## config.mk

```make
export PLATFORM = asap7
export DESIGN_NAME = iter_alu
export DESIGN_NICKNAME = d
export VERILOG_FILES = /design/src/rtl/alu_pkg.sv /design/src/rtl/alu_iter_unit.sv /design/src/rtl/iter_alu.sv
export SDC_FILE = /design/constraint.sdc
export NUM_CORES = 1
export LEC_CHECK = 0
export BUFFER_PORTS_ARGS = -buffer_cell BUFx4_ASAP7_75t_R
export CORE_AREA = 1 1 10.2 10.4
export CORNER = BC
export CTS_CLUSTER_SIZE = 24
export DETAILED_ROUTE_END_ITERATION = 6
export DIE_AREA = 0 0 11.2 11.4
export HOLD_SLACK_MARGIN = 2.0
export MAX_ROUTING_LAYER = M5
export PLACE_DENSITY_LB_ADDON = 0.25
export SLEW_MARGIN = 20
export SYNTH_ARGS = -nofsm -noshare
export SYNTH_HDL_FRONTEND = slang
export SYNTH_SLANG_ARGS = --single-unit
```

## constraint.sdc

```tcl
# times in ps, capacitances in fF
create_clock -name clk -period 890 [get_ports clk]
set_clock_uncertainty 20 [all_clocks]
set_input_delay 44.5 -clock clk [delete_from_list [all_inputs] [get_ports clk]]
set_output_delay 44.5 -clock clk [all_outputs]
set_load 1 [all_outputs]
```

## src/rtl/alu_pkg.sv

```systemverilog
// Shared types for the iterative ALU: opcodes, flag
// bit positions and controller states.
package alu_pkg;

  typedef enum logic [3:0] {
    OP_ADD  = 4'd0,
    OP_SUB  = 4'd1,
    OP_NOT  = 4'd2,
    OP_AND  = 4'd3,
    OP_OR   = 4'd4,
    OP_XOR  = 4'd5,
    OP_SLT  = 4'd6,
    OP_EQ   = 4'd7,
    OP_MUL  = 4'd8,
    OP_DIVU = 4'd9,
    OP_REMU = 4'd10,
    OP_SLL  = 4'd11,
    OP_SRL  = 4'd12,
    OP_SRA  = 4'd13
  } op_e;

  localparam int F_ZERO  = 0;
  localparam int F_NEG   = 1;
  localparam int F_CARRY = 2;
  localparam int F_OVF   = 3;
  localparam int F_DZ    = 4;
  localparam int F_ERR   = 5;

  typedef enum logic [1:0] {
    S_IDLE,
    S_BUSY,
    S_DONE
  } state_e;

endpackage

```

## src/rtl/alu_iter_unit.sv

```systemverilog
// Bit-serial datapath: shift-add multiply and
// restoring divide, one step per cycle for WIDTH cycles.
module alu_iter_unit #(
  parameter int WIDTH = 4
) (
  input  logic             clk,
  input  logic             rst_n,
  input  logic             start,
  input  logic             div,
  input  logic [WIDTH-1:0] a,
  input  logic [WIDTH-1:0] b,
  output logic             done,
  output logic [WIDTH-1:0] quo,
  output logic [WIDTH-1:0] hi_res
);
  localparam int CW = $clog2(WIDTH);

  logic             busy;
  logic             div_q;
  logic [CW-1:0]    cnt;
  logic [WIDTH-1:0] lo, hi, x, y;
  logic [WIDTH-1:0] n_lo, n_hi;
  logic [WIDTH:0]   tmp, diff;
  logic             ge;

  assign done = busy && (cnt == CW'(WIDTH - 1));
  assign quo = n_lo;
  assign hi_res = n_hi;

  // hi is the partial remainder (divide) or accumulator (multiply)
  always_comb begin
    tmp  = {hi, lo[WIDTH-1]};
    diff = tmp - {1'b0, x};
    ge   = ~diff[WIDTH];
    n_lo = lo;
    n_hi = hi + (y[0] ? x : '0);
    if (div_q) begin
      n_lo = {lo[WIDTH-2:0], ge};
      n_hi = ge ? diff[WIDTH-1:0] : tmp[WIDTH-1:0];
    end
  end

  always_ff @(posedge clk or negedge rst_n) begin
    if (!rst_n) begin
      busy  <= 1'b0;
      div_q <= 1'b0;
      cnt   <= '0;
      lo    <= '0;
      hi    <= '0;
      x     <= '0;
      y     <= '0;
    end else if (start) begin
      busy  <= 1'b1;
      div_q <= div;
      cnt   <= '0;
      lo    <= a;
      hi    <= '0;
      x     <= div ? b : a;
      y     <= b;
    end else if (busy) begin
      lo  <= n_lo;
      hi  <= n_hi;
      y   <= y >> 1;
      cnt <= cnt + CW'(1);
      if (!div_q) x <= x << 1;
      if (done) busy <= 1'b0;
    end
  end

endmodule

```

## src/rtl/iter_alu.sv

```systemverilog
// ALU with valid/ready handshake; single-cycle logic ops,
// iterative multiply/divide via alu_iter_unit.
module iter_alu #(
  parameter int WIDTH = 4,
  parameter int OPW   = 4
) (
  input  logic             clk,
  input  logic             rst_n,
  input  logic             in_valid,
  output logic             in_ready,
  input  logic [OPW-1:0]   in_op,
  input  logic [WIDTH-1:0] in_a,
  input  logic [WIDTH-1:0] in_b,
  output logic             out_valid,
  input  logic             out_ready,
  output logic [WIDTH-1:0] out_res,
  output logic [5:0]       out_flags
);
  import alu_pkg::*;

  localparam int MSB = WIDTH - 1;
  localparam logic [WIDTH-1:0] WL = WIDTH[WIDTH-1:0];

  state_e           state, nxt;
  logic [OPW-1:0]   op_q;
  logic             dz_q;
  logic             accept, multi;
  logic [WIDTH-1:0] sh, s_res, m_res;
  logic [WIDTH:0]   sum;
  logic [5:0]       s_fl, m_fl;
  logic             u_done;
  logic [WIDTH-1:0] u_quo, u_hi;

  assign in_ready  = (state == S_IDLE);
  assign out_valid = (state == S_DONE);
  assign accept    = in_valid && in_ready;
  assign multi     = (in_op == OP_MUL) ||
                     (in_op == OP_DIVU) ||
                     (in_op == OP_REMU);

  alu_iter_unit #(.WIDTH(WIDTH)) u_iter (
    .clk    (clk),
    .rst_n  (rst_n),
    .start  (accept && multi),
    .div    (in_op != OP_MUL),
    .a      (in_a),
    .b      (in_b),
    .done   (u_done),
    .quo    (u_quo),
    .hi_res (u_hi)
  );

  always_comb begin
    s_res = '0;
    s_fl  = '0;
    sum   = '0;
    sh    = in_b % WL;
    case (in_op)
      OP_ADD: begin
        sum = {1'b0, in_a} + {1'b0, in_b};
        s_res = sum[MSB:0];
        s_fl[F_CARRY] = sum[WIDTH];
        s_fl[F_OVF] = (in_a[MSB] == in_b[MSB]) &&
                      (s_res[MSB] != in_a[MSB]);
      end
      OP_SUB: begin
        sum = {1'b0, in_a} + {1'b0, ~in_b} +
              (WIDTH+1)'(1);
        s_res = sum[MSB:0];
        s_fl[F_CARRY] = sum[WIDTH];
        s_fl[F_OVF] = (in_a[MSB] != in_b[MSB]) &&
                      (s_res[MSB] != in_a[MSB]);
      end
      OP_NOT: s_res = ~in_a;
      OP_AND: s_res = in_a & in_b;
      OP_OR:  s_res = in_a | in_b;
      OP_XOR: s_res = in_a ^ in_b;
      OP_SLT: s_res = {{(WIDTH-1){1'b0}},
                       $signed(in_a) < $signed(in_b)};
      OP_EQ:  s_res = {{(WIDTH-1){1'b0}},
                       in_a == in_b};
      OP_SLL: s_res = in_a << sh;
      OP_SRL: s_res = in_a >> sh;
      OP_SRA: s_res = $signed(in_a) >>> sh;
      default: ;
    endcase
    if (in_op > OPW'(OP_SRA)) begin
      s_fl[F_ERR] = 1'b1;
    end else begin
      s_fl[F_ZERO] = (s_res == '0);
      s_fl[F_NEG]  = s_res[MSB];
    end
  end

  always_comb begin
    m_res = (op_q == OP_DIVU) ? u_quo : u_hi;
    m_fl = '0;
    m_fl[F_ZERO] = (m_res == '0);
    m_fl[F_NEG]  = m_res[MSB];
    m_fl[F_DZ]   = dz_q;
  end

  always_comb begin
    nxt = state;
    case (state)
      S_IDLE:
        if (in_valid) nxt = multi ? S_BUSY : S_DONE;
      S_BUSY:
        if (u_done) nxt = S_DONE;
      S_DONE:
        if (out_ready) nxt = S_IDLE;
      default: nxt = S_IDLE;
    endcase
  end

  always_ff @(posedge clk or negedge rst_n) begin
    if (!rst_n) begin
      state     <= S_IDLE;
      op_q      <= '0;
      dz_q      <= 1'b0;
      out_res   <= '0;
      out_flags <= '0;
    end else begin
      state <= nxt;
      if (accept) begin
        op_q <= in_op;
        dz_q <= (in_b == '0) && (in_op != OP_MUL);
        if (!multi) begin
          out_res   <= s_res;
          out_flags <= s_fl;
        end
      end
      if (state == S_BUSY && u_done) begin
        out_res   <= m_res;
        out_flags <= m_fl;
      end
    end
  end

endmodule

```

==> results.tsv, run 1 <==
stage	metric	value	unit
min_path	Hold Path Class	input port to async pin	
clocking	sinks on the clock net	36	
pwr	peak supply drop	2420	uV
drt	wire length on M2	386	um
drt	Via-to-Cell Ratio	7.56	
clocking	clock transition at the registers of the reported paths	26	ps
timing	RSZ-0062 raised after global routing	no	
floorplanning	number of placement rows	34	
setup_path	critical path start-end classification	register to register	
logic_synthesis	top cells by area in the synthesized netlist	DFFASRHQNx1_ASAP7_75t_R, AO21x1_ASAP7_75t_R, AND2x2_ASAP7_75t_R, INVx1_ASAP7_75t_R, AND3x1_ASAP7_75t_R	
setup_path	Worst Path Arrival	327	ps
placement	Placed Cells incl. Taps	510	
final_layout	non-filler cells, final	518	
timing	peak clock frequency supported by timing	3110	MHz
grt	largest net degree at the start of global routing	37	
floorplanning	starting utilization of the core area	59.2	%
logic_synthesis	Synthesis Warnings	1	
floorplanning	Die X-Extent	11.2	um
final_layout	most common cell after layout, fill and taps aside	INVx1_ASAP7_75t_R	
run_status	run status	finished clean	
pwr	Pwr per Cell Area	8570	mW/mm^2
setup_path	CP max FO	7	
logic_synthesis	predominant post-synthesis flop cell	DFFASRHQNx1_ASAP7_75t_R	
final_layout	commonest cells after routing, fill and taps aside	INVx1_ASAP7_75t_R, AO21x1_ASAP7_75t_R, DFFASRHQNx1_ASAP7_75t_R, TIEHIx1_ASAP7_75t_R, AND2x2_ASAP7_75t_R	
grt	wire length of the first global-routing pass	1.68	mm
drt	violation count after the first detailed-routing iteration	173	
logic_synthesis	proportion of synthesized flip-flops having asynchronous set or reset	100	%
logic_synthesis	area share of the leading cell type in the synthesized netlist	27.5	%
final_layout	Area Overhead vs Synth	9.87	%
placement	GPL Wtd Cong	0.607	
drt	sum of routed wire length over all layers	1.04	mm
floorplanning	Die Span Y	11.4	um
placement	area of placed instances	53.7	um^2
drt	per-cell routed wire length	2.00	um
setup_path	critical path endpoint category	register	
drt	Routed Antenna Nets	0	
drt	DR DRC count	0	
logic_synthesis	Yosys top cell by area	DFFASRHQNx1_ASAP7_75t_R	
grt	total global routing track utilization	12.9	%
setup_path	Register-to-Register Setup Slack	569	ps
logic_synthesis	Synth Register Bits	36	
logic_synthesis	Distinct cells, synth	45	
clocking	Clk Latency, worst-skew pair	39	ps
timing	share of the clock period used by the worst path after layout	36.1	%
grt	via count of the first global-routing pass	3472	
logic_synthesis	average instance area after synthesis	0.122	um^2
drt	Vias	3918	
final_layout	share of final-layout standard cells stronger than drive strength 1	29.1	%
clocking	number of buffers inserted to repair setup after CTS	0	
timing	number of failing hold endpoints at the final stage	0	
timing	total negative slack	0	ps
logic_synthesis	Synth Instances	407	
drt	total length of routed M3 wires	506	um
clocking	number of CTS-inserted buffers	5	
floorplanning	die footprint	128	um^2
floorplanning	Placeable Area	83.8	um^2
final_layout	Final Instance Area	54.5	um^2
timing	Final min period	321	ps
placement	post-detail-place hpwl	782	um
pwr	Leak Pwr	29.9	nW
pwr	Pwr Total	467	uW
timing	number of failing setup endpoints in the final timing report	0	
final_layout	number of nets at the end of the flow	474	
drt	count of TritonRoute iterations in the first routing pass	5	
timing	number of max-slew violations in the final report	0	
clocking	H-tree depth	2	
setup_path	element type at the critical path start	register	
final_layout	# fillers	490	
logic_synthesis	synthesized area	49.6	um^2
final_layout	antenna diode count	0	
timing	transition time at the pin with the least slew margin	133	ps
timing	Max transition margin	58.5	%
clocking	TritonCTS clock tree	done	
placement	Port-buffer cells	27	
setup_path	required time worst endpoint	896	ps
drt	M4 layer wire length in the routed design	129	um
grt	overall overflow remaining after global route	0	
clocking	maximum number of buffers from clock root to sink	2	
run	total of max-cap violations	0	
logic_synthesis	sequential share of the synthesized area	27.5	%
clocking	root cell of the clock tree	BUFx2_ASAP7_75t_R	
floorplanning	Ports	28	
-- metal layers --
metal | track usage [%] | vias to the layer above | part of all wire [%]
M1 | - | 1466 | -
M2 | 24.9 | 2130 | 37
M3 | 19.7 | 305 | 49
M4 | 2.03 | 17 | 12
M5 | 1.53 | 0 | 1.4
M6 | - | 0 | 0
M7 | - | - | 0
-- synth_stat cells (all sizes together) (2+ instances only) --
| master | instances |
|---|---|
| AND4 | 10 |
| AO221 | 9 |
| XNOR2 | 4 |
| AOI211 | 6 |
| OR2 | 12 |
| OA31 | 2 |
| AOI21 | 6 |
| OA21 | 8 |
| NAND2 | 24 |
| AND5 | 5 |
| OAI21 | 7 |
| FA | 8 |
| OR5 | 2 |
| OR3 | 19 |
| AND2 | 30 |
| DFFASRHQN | 36 |
| INV | 56 |
| NOR2 | 15 |
| AO21 | 40 |
| AO32 | 6 |
| XOR2 | 4 |
| OA211 | 16 |
| AO211 | 2 |
| AND3 | 25 |
| BUF | 27 |
| AOI221 | 2 |
| MAJ | 3 |
| OR4 | 10 |
| OAI22 | 6 |
-- area by class of cell --
cell class / instances / area [um^2] / area share, %
tap: 68 / 1.98 / 3.64
timing repair buffer: 28 / 2.83 / 5.19
tie: 36 / 1.57 / 2.89
sequential: 36 / 13.6 / 25.0
inverter: 56 / 2.57 / 4.71
multi-input combinational: 287 / 31.2 / 57.2
clock buffer: 7 / 0.714 / 1.31
-- where the power goes --
| part | switching (mW) | internal, mW |
|---|---|---|
| clock network | 0.0205 | 0.0177 |
| registers | 0.0442 | 0.0969 |
| logic | 0.135 | 0.153 |
| total | 0.200 | 0.267 |
-- stage by stage --
step | worst slack [ps] | hold WS [ps] | util [%]
global route | 561 | 4.69 | 65.1
finish | 569 | 4.47 | 65.1
CTS | 570 | 6.04 | 65.1
detailed placement | 574 | 19.6 | 64.1
floorplan | 577 | 7.60 | -
global placement | 578 | 19.0 | 64.1
-- timing repair --
item / 4_1_cts / 5_1_grt
hold endpoints to repair: 36 / 0
hold buffers: 1 / 0
gates resized for setup: 0 / 0
-- sequential cells by signal, summed over array words and instances, names as in the netlist, 4 cells and up --
signal,cells
u_iter.x,4
u_iter.y,4
u_iter.lo,4
out_res,4
out_flags,5
op_q,4
u_iter.hi,4
-- cell families (layout without fill, tap and decap cells) --
group	count (synthesis)	in the layout	share of synthesized area, %
other	1	36	0.0881
buffers and inverters	83	91	9.52
adder cells (fa/ha/maj)	11	11	4.08
XOR/XNOR	8	8	2.59
flip-flops	36	36	27.5
AND/OR/NAND/NOR	154	154	28.9
AO/OA/AOI/OAI	114	114	27.3
-- path summary, 6_finish.rpt --
| check | from | endpoint | cells past startpoint |
|---|---|---|---|
| min in group clk | in_a[0] | u_iter.lo[0]$_DFFE_PN0P_ | 2 |
| hold reg to reg | dz_q$_DFFE_PN0P_ | out_flags[4]$_DFFE_PN0P_ | 1 |
| setup / recovery | u_iter.x[0]$_DFFE_PN0P_ | out_flags[0]$_DFFE_PN0P_ | 10 |
| max in group asynchronous | rst_n | op_q[3]$_DFFE_PN0P_ | 2 |
| hold / removal | rst_n | u_iter.hi[3]$_DFFE_PN0P_ | 2 |
| setup reg to reg | u_iter.x[0]$_DFFE_PN0P_ | out_flags[0]$_DFFE_PN0P_ | 10 |
-- worst max-delay path: stages, from the launching register on --
cell	delay, ps
DFFASRHQNx1_ASAP7_75t_R	61
INVx1_ASAP7_75t_R	13
AND2x2_ASAP7_75t_R	19
FAx1_ASAP7_75t_R	22
OR2x2_ASAP7_75t_R	24
AO221x2_ASAP7_75t_R	30
AO21x2_ASAP7_75t_R	27
AND4x1_ASAP7_75t_R	27
OA31x2_ASAP7_75t_R	21
AND5x1_ASAP7_75t_R	30
OR3x2_ASAP7_75t_R	14
Note: power is estimated with default switching activity, not from simulation.
==> run 2, diff against run 1 <==
ABC_AREA = 1   (was default)
CORE_AREA = 1 1 9.9 10.1   (was 1 1 10.2 10.4)
DIE_AREA = 0 0 10.9 11.1   (was 0 0 11.2 11.4)
clock period = 310 ps   (was 890 ps; I/O delays follow)
==> run 2 against run 1 <==
Effect of this change: register-to-register slack got worse by 560 ps; cell count decreased by 0.19%; fmax increased by 8.2%; setup slack got worse by 560 ps; die area decreased by 5.2%; sequential power increased by 140%; global-route usage decreased by 0.44 points; sequential share of layout area increased by 0.50 points; clock power increased to 2.6 times the previous value; wire length decreased by 13%; non-clock buffer count increased by 33.
==> results.tsv, run 2 <==
stage	metric	value	unit
run_status	run status	finished clean	
timing	total negative slack	0	ps
floorplanning	die footprint	121	um^2
pwr	Pwr per Cell Area	21600	mW/mm^2
clocking	post_cts resized	0	
drt	count of TritonRoute iterations in the first routing pass	3	
logic_synthesis	Synth Instances	363	
logic_synthesis	top cells by area in the synthesized netlist	DFFASRHQNx1_ASAP7_75t_R, INVx1_ASAP7_75t_R, NOR2x1_ASAP7_75t_R, NAND2x1_ASAP7_75t_R, AOI21x1_ASAP7_75t_R	
placement	Port-buffer cells	27	
grt	wire length of the first global-routing pass	1.52	mm
setup_path	critical path start-end classification	register to register	
min_path	start point of the worst hold path	in_b[3]	
floorplanning	Placeable Area	78.9	um^2
floorplanning	Die Span Y	11.1	um
setup_path	critical path endpoint category	register	
min_path	capture endpoint of the worst hold path	u_iter.y[3]$_DFFE_PN0P_	
drt	Routed Antenna Nets	0	
placement	post-detail-place hpwl	713	um
timing	Final min period	297	ps
clocking	number of buffers inserted to repair setup after CTS	0	
clocking	hold buffers post-CTS	32	
setup_path	count of cells along the worst register-to-register path	14	
logic_synthesis	synthesized area	45.6	um^2
clocking	TritonCTS clock tree	done	
final_layout	share of final-layout standard cells stronger than drive strength 1	31.9	%
logic_synthesis	Distinct cells, synth	38	
setup_path	required time worst endpoint	317	ps
final_layout	largest register by flop count	out_flags	
setup_path	worst r2r dst	out_flags[0]$_DFFE_PN0P_	
min_path	Hold Path Class	input port to register	
drt	violation count after the first detailed-routing iteration	87	
drt	sum of routed wire length over all layers	902	um
pwr	peak supply drop	5370	uV
timing	transition time at the pin with the least slew margin	116	ps
clocking	number of CTS-inserted buffers	5	
placement	area of placed instances	50.5	um^2
drt	Via-to-Cell Ratio	6.67	
final_layout	# fillers	457	
logic_synthesis	predominant post-synthesis flop cell	DFFASRHQNx1_ASAP7_75t_R	
pwr	Pwr Total	1.15	mW
clocking	H-tree depth	2	
setup_path	beginning of the worst register-to-register path	u_iter.lo[3]$_DFFE_PN0P_	
final_layout	most common cell after layout, fill and taps aside	INVx1_ASAP7_75t_R	
logic_synthesis	Synthesis Warnings	1	
final_layout	Area Overhead vs Synth	17.2	%
timing	peak clock frequency supported by timing	3370	MHz
floorplanning	Die X-Extent	10.9	um
logic_synthesis	most numerous cell types in the synthesized netlist	INVx1_ASAP7_75t_R, DFFASRHQNx1_ASAP7_75t_R, NOR2x1_ASAP7_75t_R, NAND2x1_ASAP7_75t_R, AO21x1_ASAP7_75t_R	
clocking	clock transition at the registers of the reported paths	29	ps
grt	overall overflow remaining after global route	0	
final_layout	antenna diode count	0	
grt	via count of the first global-routing pass	3240	
min_path	number of cells on the worst hold path	4	
placement	GPL Wtd Cong	0.615	
clocking	Clk Latency, worst-skew pair	41	ps
timing	RSZ-0062 raised after global routing	no	
drt	DR DRC count	0	
setup_path	element type at the critical path start	register	
logic_synthesis	sequential share of the synthesized area	29.9	%
final_layout	number of nets at the end of the flow	474	
logic_synthesis	proportion of synthesized flip-flops having asynchronous set or reset	100	%
timing	number of max-slew violations in the final report	0	
final_layout	Final Instance Area	53.5	um^2
run	total of max-cap violations	0	
pwr	Leak Pwr	29.1	nW
grt	largest net degree at the start of global routing	37	
timing	share of the clock period used by the worst path after layout	95.8	%
drt	Vias	3450	
floorplanning	number of placement rows	33	
logic_synthesis	average instance area after synthesis	0.126	um^2
drt	per-cell routed wire length	1.74	um
clocking	root cell of the clock tree	BUFx2_ASAP7_75t_R	
clocking	sinks on the clock net	36	
timing	number of failing hold endpoints at the final stage	0	
logic_synthesis	most instantiated library cell after synthesis	INVx1_ASAP7_75t_R	
grt	total global routing track utilization	12.5	%
logic_synthesis	Yosys top cell by area	DFFASRHQNx1_ASAP7_75t_R	
clocking	maximum number of buffers from clock root to sink	2	
logic_synthesis	Synth Register Bits	36	
timing	Max transition margin	63.8	%
timing	Hold WS	3.41	ps
final_layout	commonest cells after routing, fill and taps aside	INVx1_ASAP7_75t_R, BUFx2_ASAP7_75t_R, DFFASRHQNx1_ASAP7_75t_R, TIEHIx1_ASAP7_75t_R, NOR2x1_ASAP7_75t_R	
floorplanning	starting utilization of the core area	57.8	%
floorplanning	Ports	28	
setup_path	Register-to-Register Setup Slack	13	ps
timing	number of failing setup endpoints in the final timing report	0	
setup_path	CP max FO	5	
setup_path	Worst Path Arrival	304	ps
final_layout	flip-flop count of the largest register, all copies and words added	5	
logic_synthesis	area share of the leading cell type in the synthesized netlist	29.9	%
[run 2: kinds of logic after synthesis]
group | Yosys count | share of synthesized area (%)
AOI/OAI and AO/OA | 103 | 26.7
other | 1 | 0.0959
adders and majority gates | 9 | 3.87
buffers and inverters | 89 | 11.0
DFF | 36 | 29.9
xor gates and xnor gates | 10 | 3.52
and+or+nand+nor | 115 | 25.0
[run 2: critical path, stage by stage (launching register included)]
cell                     delay (ps)
DFFASRHQNx1_ASAP7_75t_R          53
INVx1_ASAP7_75t_R                19
NOR2x1_ASAP7_75t_R               13
FAx1_ASAP7_75t_R                 34
INVx4_ASAP7_75t_R                12
NAND2x2_ASAP7_75t_R               9
NAND2x1_ASAP7_75t_R               9
OAI21x1_ASAP7_75t_R              13
XNOR2x2_ASAP7_75t_R              32
NOR2x1_ASAP7_75t_R               12
OAI21x1_ASAP7_75t_R              17
AOI21x1_ASAP7_75t_R              11
NOR2x1_ASAP7_75t_R               12
NAND3x1_ASAP7_75t_R               8
AOI21x1_ASAP7_75t_R               9
[run 2: report_power, final]
part	leakage [nW]	switching, mW	total [mW]	internal (mW)
Sequential	3.98	0.0760	0.339	0.263
Combinational	24.7	0.391	0.714	0.323
Clock	0.429	0.0701	0.0993	0.0292
Total	29.1	0.537	1.15	0.616
[run 2: area by class of cell]
class	instances	area (um^2)	share of cell area (%)
Multi-Input combinational cell	237	26.9	50.4
Sequential cell	36	13.6	25.5
Timing Repair Buffer	61	5.26	9.84
Inverter	73	3.48	6.52
Tap cell	66	1.92	3.60
Tie cell	36	1.57	2.95
Clock buffer	5	0.365	0.682
Clock inverter	3	0.277	0.518
[run 2: routing by layer]
metal	GRT usage (%)	vias to the layer above	routed length [um]
M7	-	-	0
M1	-	1313	-
M5	1.70	0	15
M4	2.00	16	98
M6	-	0	0
M2	22.6	1902	334
M3	20.0	219	454
[run 2: per-stage QoR]
step | setup slack (ps) | utilization, % | instances
final | 13.0 | 67.8 | 517
after global routing | 2.41 | 67.8 | 517
after CTS | 14.0 | 67.8 | 517
after detailed placement | 18.1 | 64.0 | 477
after global placement | 22.8 | 64.0 | 477
after floorplan | 29.0 | - | 398
[run 2: worst max path at each step]
stage                                   from                        to  slack, ps  cells past startpoint
finish              u_iter.lo[3]$_DFFE_PN0P_  out_flags[0]$_DFFE_PN0P_         13                     14
global placement    u_iter.lo[3]$_DFFE_PN0P_    out_res[3]$_DFFE_PN0P_         23                     13
detailed placement  u_iter.lo[3]$_DFFE_PN0P_    out_res[3]$_DFFE_PN0P_         18                     13
global route        u_iter.lo[3]$_DFFE_PN0P_  out_flags[0]$_DFFE_PN0P_          2                     14
floorplan           u_iter.lo[3]$_DFFE_PN0P_    out_res[3]$_DFFE_PN0P_         29                     13
CTS                 u_iter.lo[3]$_DFFE_PN0P_  out_flags[0]$_DFFE_PN0P_         14                     14
==> run 3, diff against run 2 <==
CORE_AREA = 1 1 9.8 10   (was 1 1 9.9 10.1)
DIE_AREA = 0 0 10.8 11   (was 0 0 10.9 11.1)
==> run 3 against run 2 <==
Effect of this change: wire length fell by 1.7%; cell area fell by 0.41%; setup slack improved by 2.3 ps; non-clock buffer count fell by 3; clock power fell by 2.5%; die area fell by 1.8%; critical endpoint is now out_res[3]$_DFFE_PN0P_; largest cell class unchanged.
==> results.tsv, run 3 (synthesis gave the netlist of run 2 again) <==
stage	metric	value	unit
run_status	run status	finished clean	
setup_path	element type at the critical path start	register	
drt	per-cell routed wire length	1.73	um
setup_path	launch point of the critical path	u_iter.lo[3]$_DFFE_PN0P_	
floorplanning	Placeable Area	77.9	um^2
placement	Placed Cells incl. Taps	477	
min_path	number of cells on the worst hold path	4	
timing	Final min period	295	ps
final_layout	non-filler cells, final	514	
final_layout	antenna diode count	0	
pwr	part of the power in combinational logic	61.9	%
timing	number of failing setup endpoints in the final timing report	0	
grt	largest net degree at the start of global routing	37	
timing	peak clock frequency supported by timing	3390	MHz
final_layout	commonest cells after routing, fill and taps aside	INVx1_ASAP7_75t_R, DFFASRHQNx1_ASAP7_75t_R, TIEHIx1_ASAP7_75t_R, BUFx2_ASAP7_75t_R, NOR2x1_ASAP7_75t_R	
timing	Hold WS	2.67	ps
drt	sum of routed wire length over all layers	887	um
clocking	TritonCTS clock tree	done	
drt	violation count after the first detailed-routing iteration	103	
final_layout	most common cell after layout, fill and taps aside	INVx1_ASAP7_75t_R	
drt	Vias	3400	
setup_path	critical path endpoint category	register	
final_layout	Area Overhead vs Synth	16.7	%
floorplanning	Die X-Extent	10.8	um
run	total of max-cap violations	0	
grt	overall overflow remaining after global route	0	
placement	pre-CTS WS	17.1	ps
drt	Routed Antenna Nets	0	
pwr	proportion of power drawn by the clock network	8.4	%
pwr	relative contribution of sequential cells to total power	29.6	%
final_layout	share of final-layout standard cells stronger than drive strength 1	31.5	%
grt	via count of the first global-routing pass	3183	
setup_path	required time worst endpoint	321	ps
timing	total negative slack	0	ps
final_layout	# fillers	448	
pwr	peak supply drop	5360	uV
floorplanning	number of placement rows	33	
floorplanning	Die Span Y	11	um
timing	smallest setup slack after layout	15.2	ps
final_layout	largest register by flop count	out_flags	
setup_path	CP max FO	5	
timing	number of max-slew violations in the final report	0	
floorplanning	starting utilization of the core area	58.5	%
pwr	Leak Pwr	28.9	nW
placement	Port-buffer cells	27	
timing	number of failing hold endpoints at the final stage	0	
pwr	reported net switching power	536	uW
setup_path	Register-to-Register Setup Slack	15	ps
pwr	proportion of total power due to net switching	46.7	%
clocking	H-tree depth	2	
placement	GPL Wtd Cong	0.629	
setup_path	worst r2r dst	out_res[3]$_DFFE_PN0P_	
setup_path	beginning of the worst register-to-register path	u_iter.lo[3]$_DFFE_PN0P_	
drt	Via-to-Cell Ratio	6.61	
clocking	post_cts resized	0	
timing	transition time at the pin with the least slew margin	115	ps
final_layout	number of nets at the end of the flow	471	
clocking	maximum number of buffers from clock root to sink	2	
timing	share of the clock period used by the worst path after layout	95.1	%
timing	RSZ-0062 raised after global routing	no	
floorplanning	die footprint	119	um^2
setup_path	count of cells along the worst register-to-register path	13	
placement	post-detail-place hpwl	709	um
clocking	sinks on the clock net	36	
drt	M4 layer wire length in the routed design	94	um
drt	wire length on M2	335	um
floorplanning	Ports	28	
drt	count of TritonRoute iterations in the first routing pass	4	
grt	total global routing track utilization	12.5	%
min_path	start point of the worst hold path	in_op[1]	
clocking	root cell of the clock tree	BUFx2_ASAP7_75t_R	
min_path	Hold Path Class	input port to register	
clocking	clock transition at the registers of the reported paths	28	ps
grt	wire length of the first global-routing pass	1.47	mm
drt	total length of routed M3 wires	445	um
pwr	Pwr per Cell Area	21500	mW/mm^2
min_path	capture endpoint of the worst hold path	op_q[1]$_DFFE_PN0P_	
clocking	Clk Latency, worst-skew pair	41	ps
final_layout	flip-flop count of the largest register, all copies and words added	5	
setup_path	critical path start-end classification	register to register	
setup_path	Worst Path Arrival	306	ps
pwr	Internal Pwr Total	611	uW
drt	DR DRC count	0	
timing	Max transition margin	64.1	%
clocking	number of CTS-inserted buffers	5	
## run 3: cell types whose count changed in the layout (fill, tap and decap cells not counted), sizes merged
cell	previous run	this run
BUF	66	63
## run 3: per-layer routing
layer	track usage [%]	vias up	share of wire [%]
M1	-	1308	-
M2	23.8	1896	38
M3	19.5	182	50
M4	2.03	14	11
M5	1.61	0	1.2
M6	-	0	0
M7	-	-	0
## run 3: metrics by stage
step | util (%) | cell area [um^2] | total power, mW
CTS | 68.3 | 53.2 | 1.15
detailed placement | 64.8 | 50.5 | 1.04
finish | 68.3 | 53.2 | 1.15
floorplan | - | 47.2 | 0.937
global route | 68.3 | 53.2 | 1.19
global placement | 64.8 | 50.5 | 1.03
## run 3: worst max-delay path by stage
stage                             end  slack, ps  cells past startpoint
2_1_floorplan  out_res[3]$_DFFE_PN0P_         29                     13
3_3_place_gp   out_res[3]$_DFFE_PN0P_         23                     13
3_5_place_dp   out_res[3]$_DFFE_PN0P_         17                     13
4_1_cts        out_res[3]$_DFFE_PN0P_         15                     13
5_1_grt        out_res[3]$_DFFE_PN0P_          5                     13
6_report       out_res[3]$_DFFE_PN0P_         15                     13
## run 3: worst max-delay path, cell delays in order, from the launching register on
cell,delay (ps)
DFFASRHQNx1_ASAP7_75t_R,53
INVx1_ASAP7_75t_R,18
NOR2x1_ASAP7_75t_R,13
FAx1_ASAP7_75t_R,34
INVx4_ASAP7_75t_R,12
NAND2x2_ASAP7_75t_R,9
NAND2x1_ASAP7_75t_R,9
OAI21x1_ASAP7_75t_R,13
XNOR2x2_ASAP7_75t_R,35
OAI21x1_ASAP7_75t_R,9
AOI21x1_ASAP7_75t_R,13
AOI21x1_ASAP7_75t_R,14
OA21x2_ASAP7_75t_R,18
AO21x2_ASAP7_75t_R,14
## run 3: power by group through the flow
stage | clock network (mW) | registers, mW | logic, mW
finish | 0.0968 | 0.340 | 0.710
global route | 0.102 | 0.346 | 0.742
CTS | 0.0984 | 0.340 | 0.709
detailed placement | 0 | 0.346 | 0.692
global placement | 0 | 0.344 | 0.684
floorplan | 0 | 0.328 | 0.609
## run 3: area by class of cell
type,instances,area [um^2],share of cell area [%]
clock buffers,5,0.365,0.685
repair buffers,58,5.04,9.47
multi-input cells,237,26.9,50.6
well taps,66,1.92,3.61
tie cells,36,1.57,2.96
flip-flops and latches,36,13.6,25.6
inverters,73,3.48,6.54
clock inverters,3,0.277,0.520
## run 3: timing repair
item	in CTS	in global routing
hold buffers	29	0
hold endpoints to repair	56	0
setup buffers	0	0
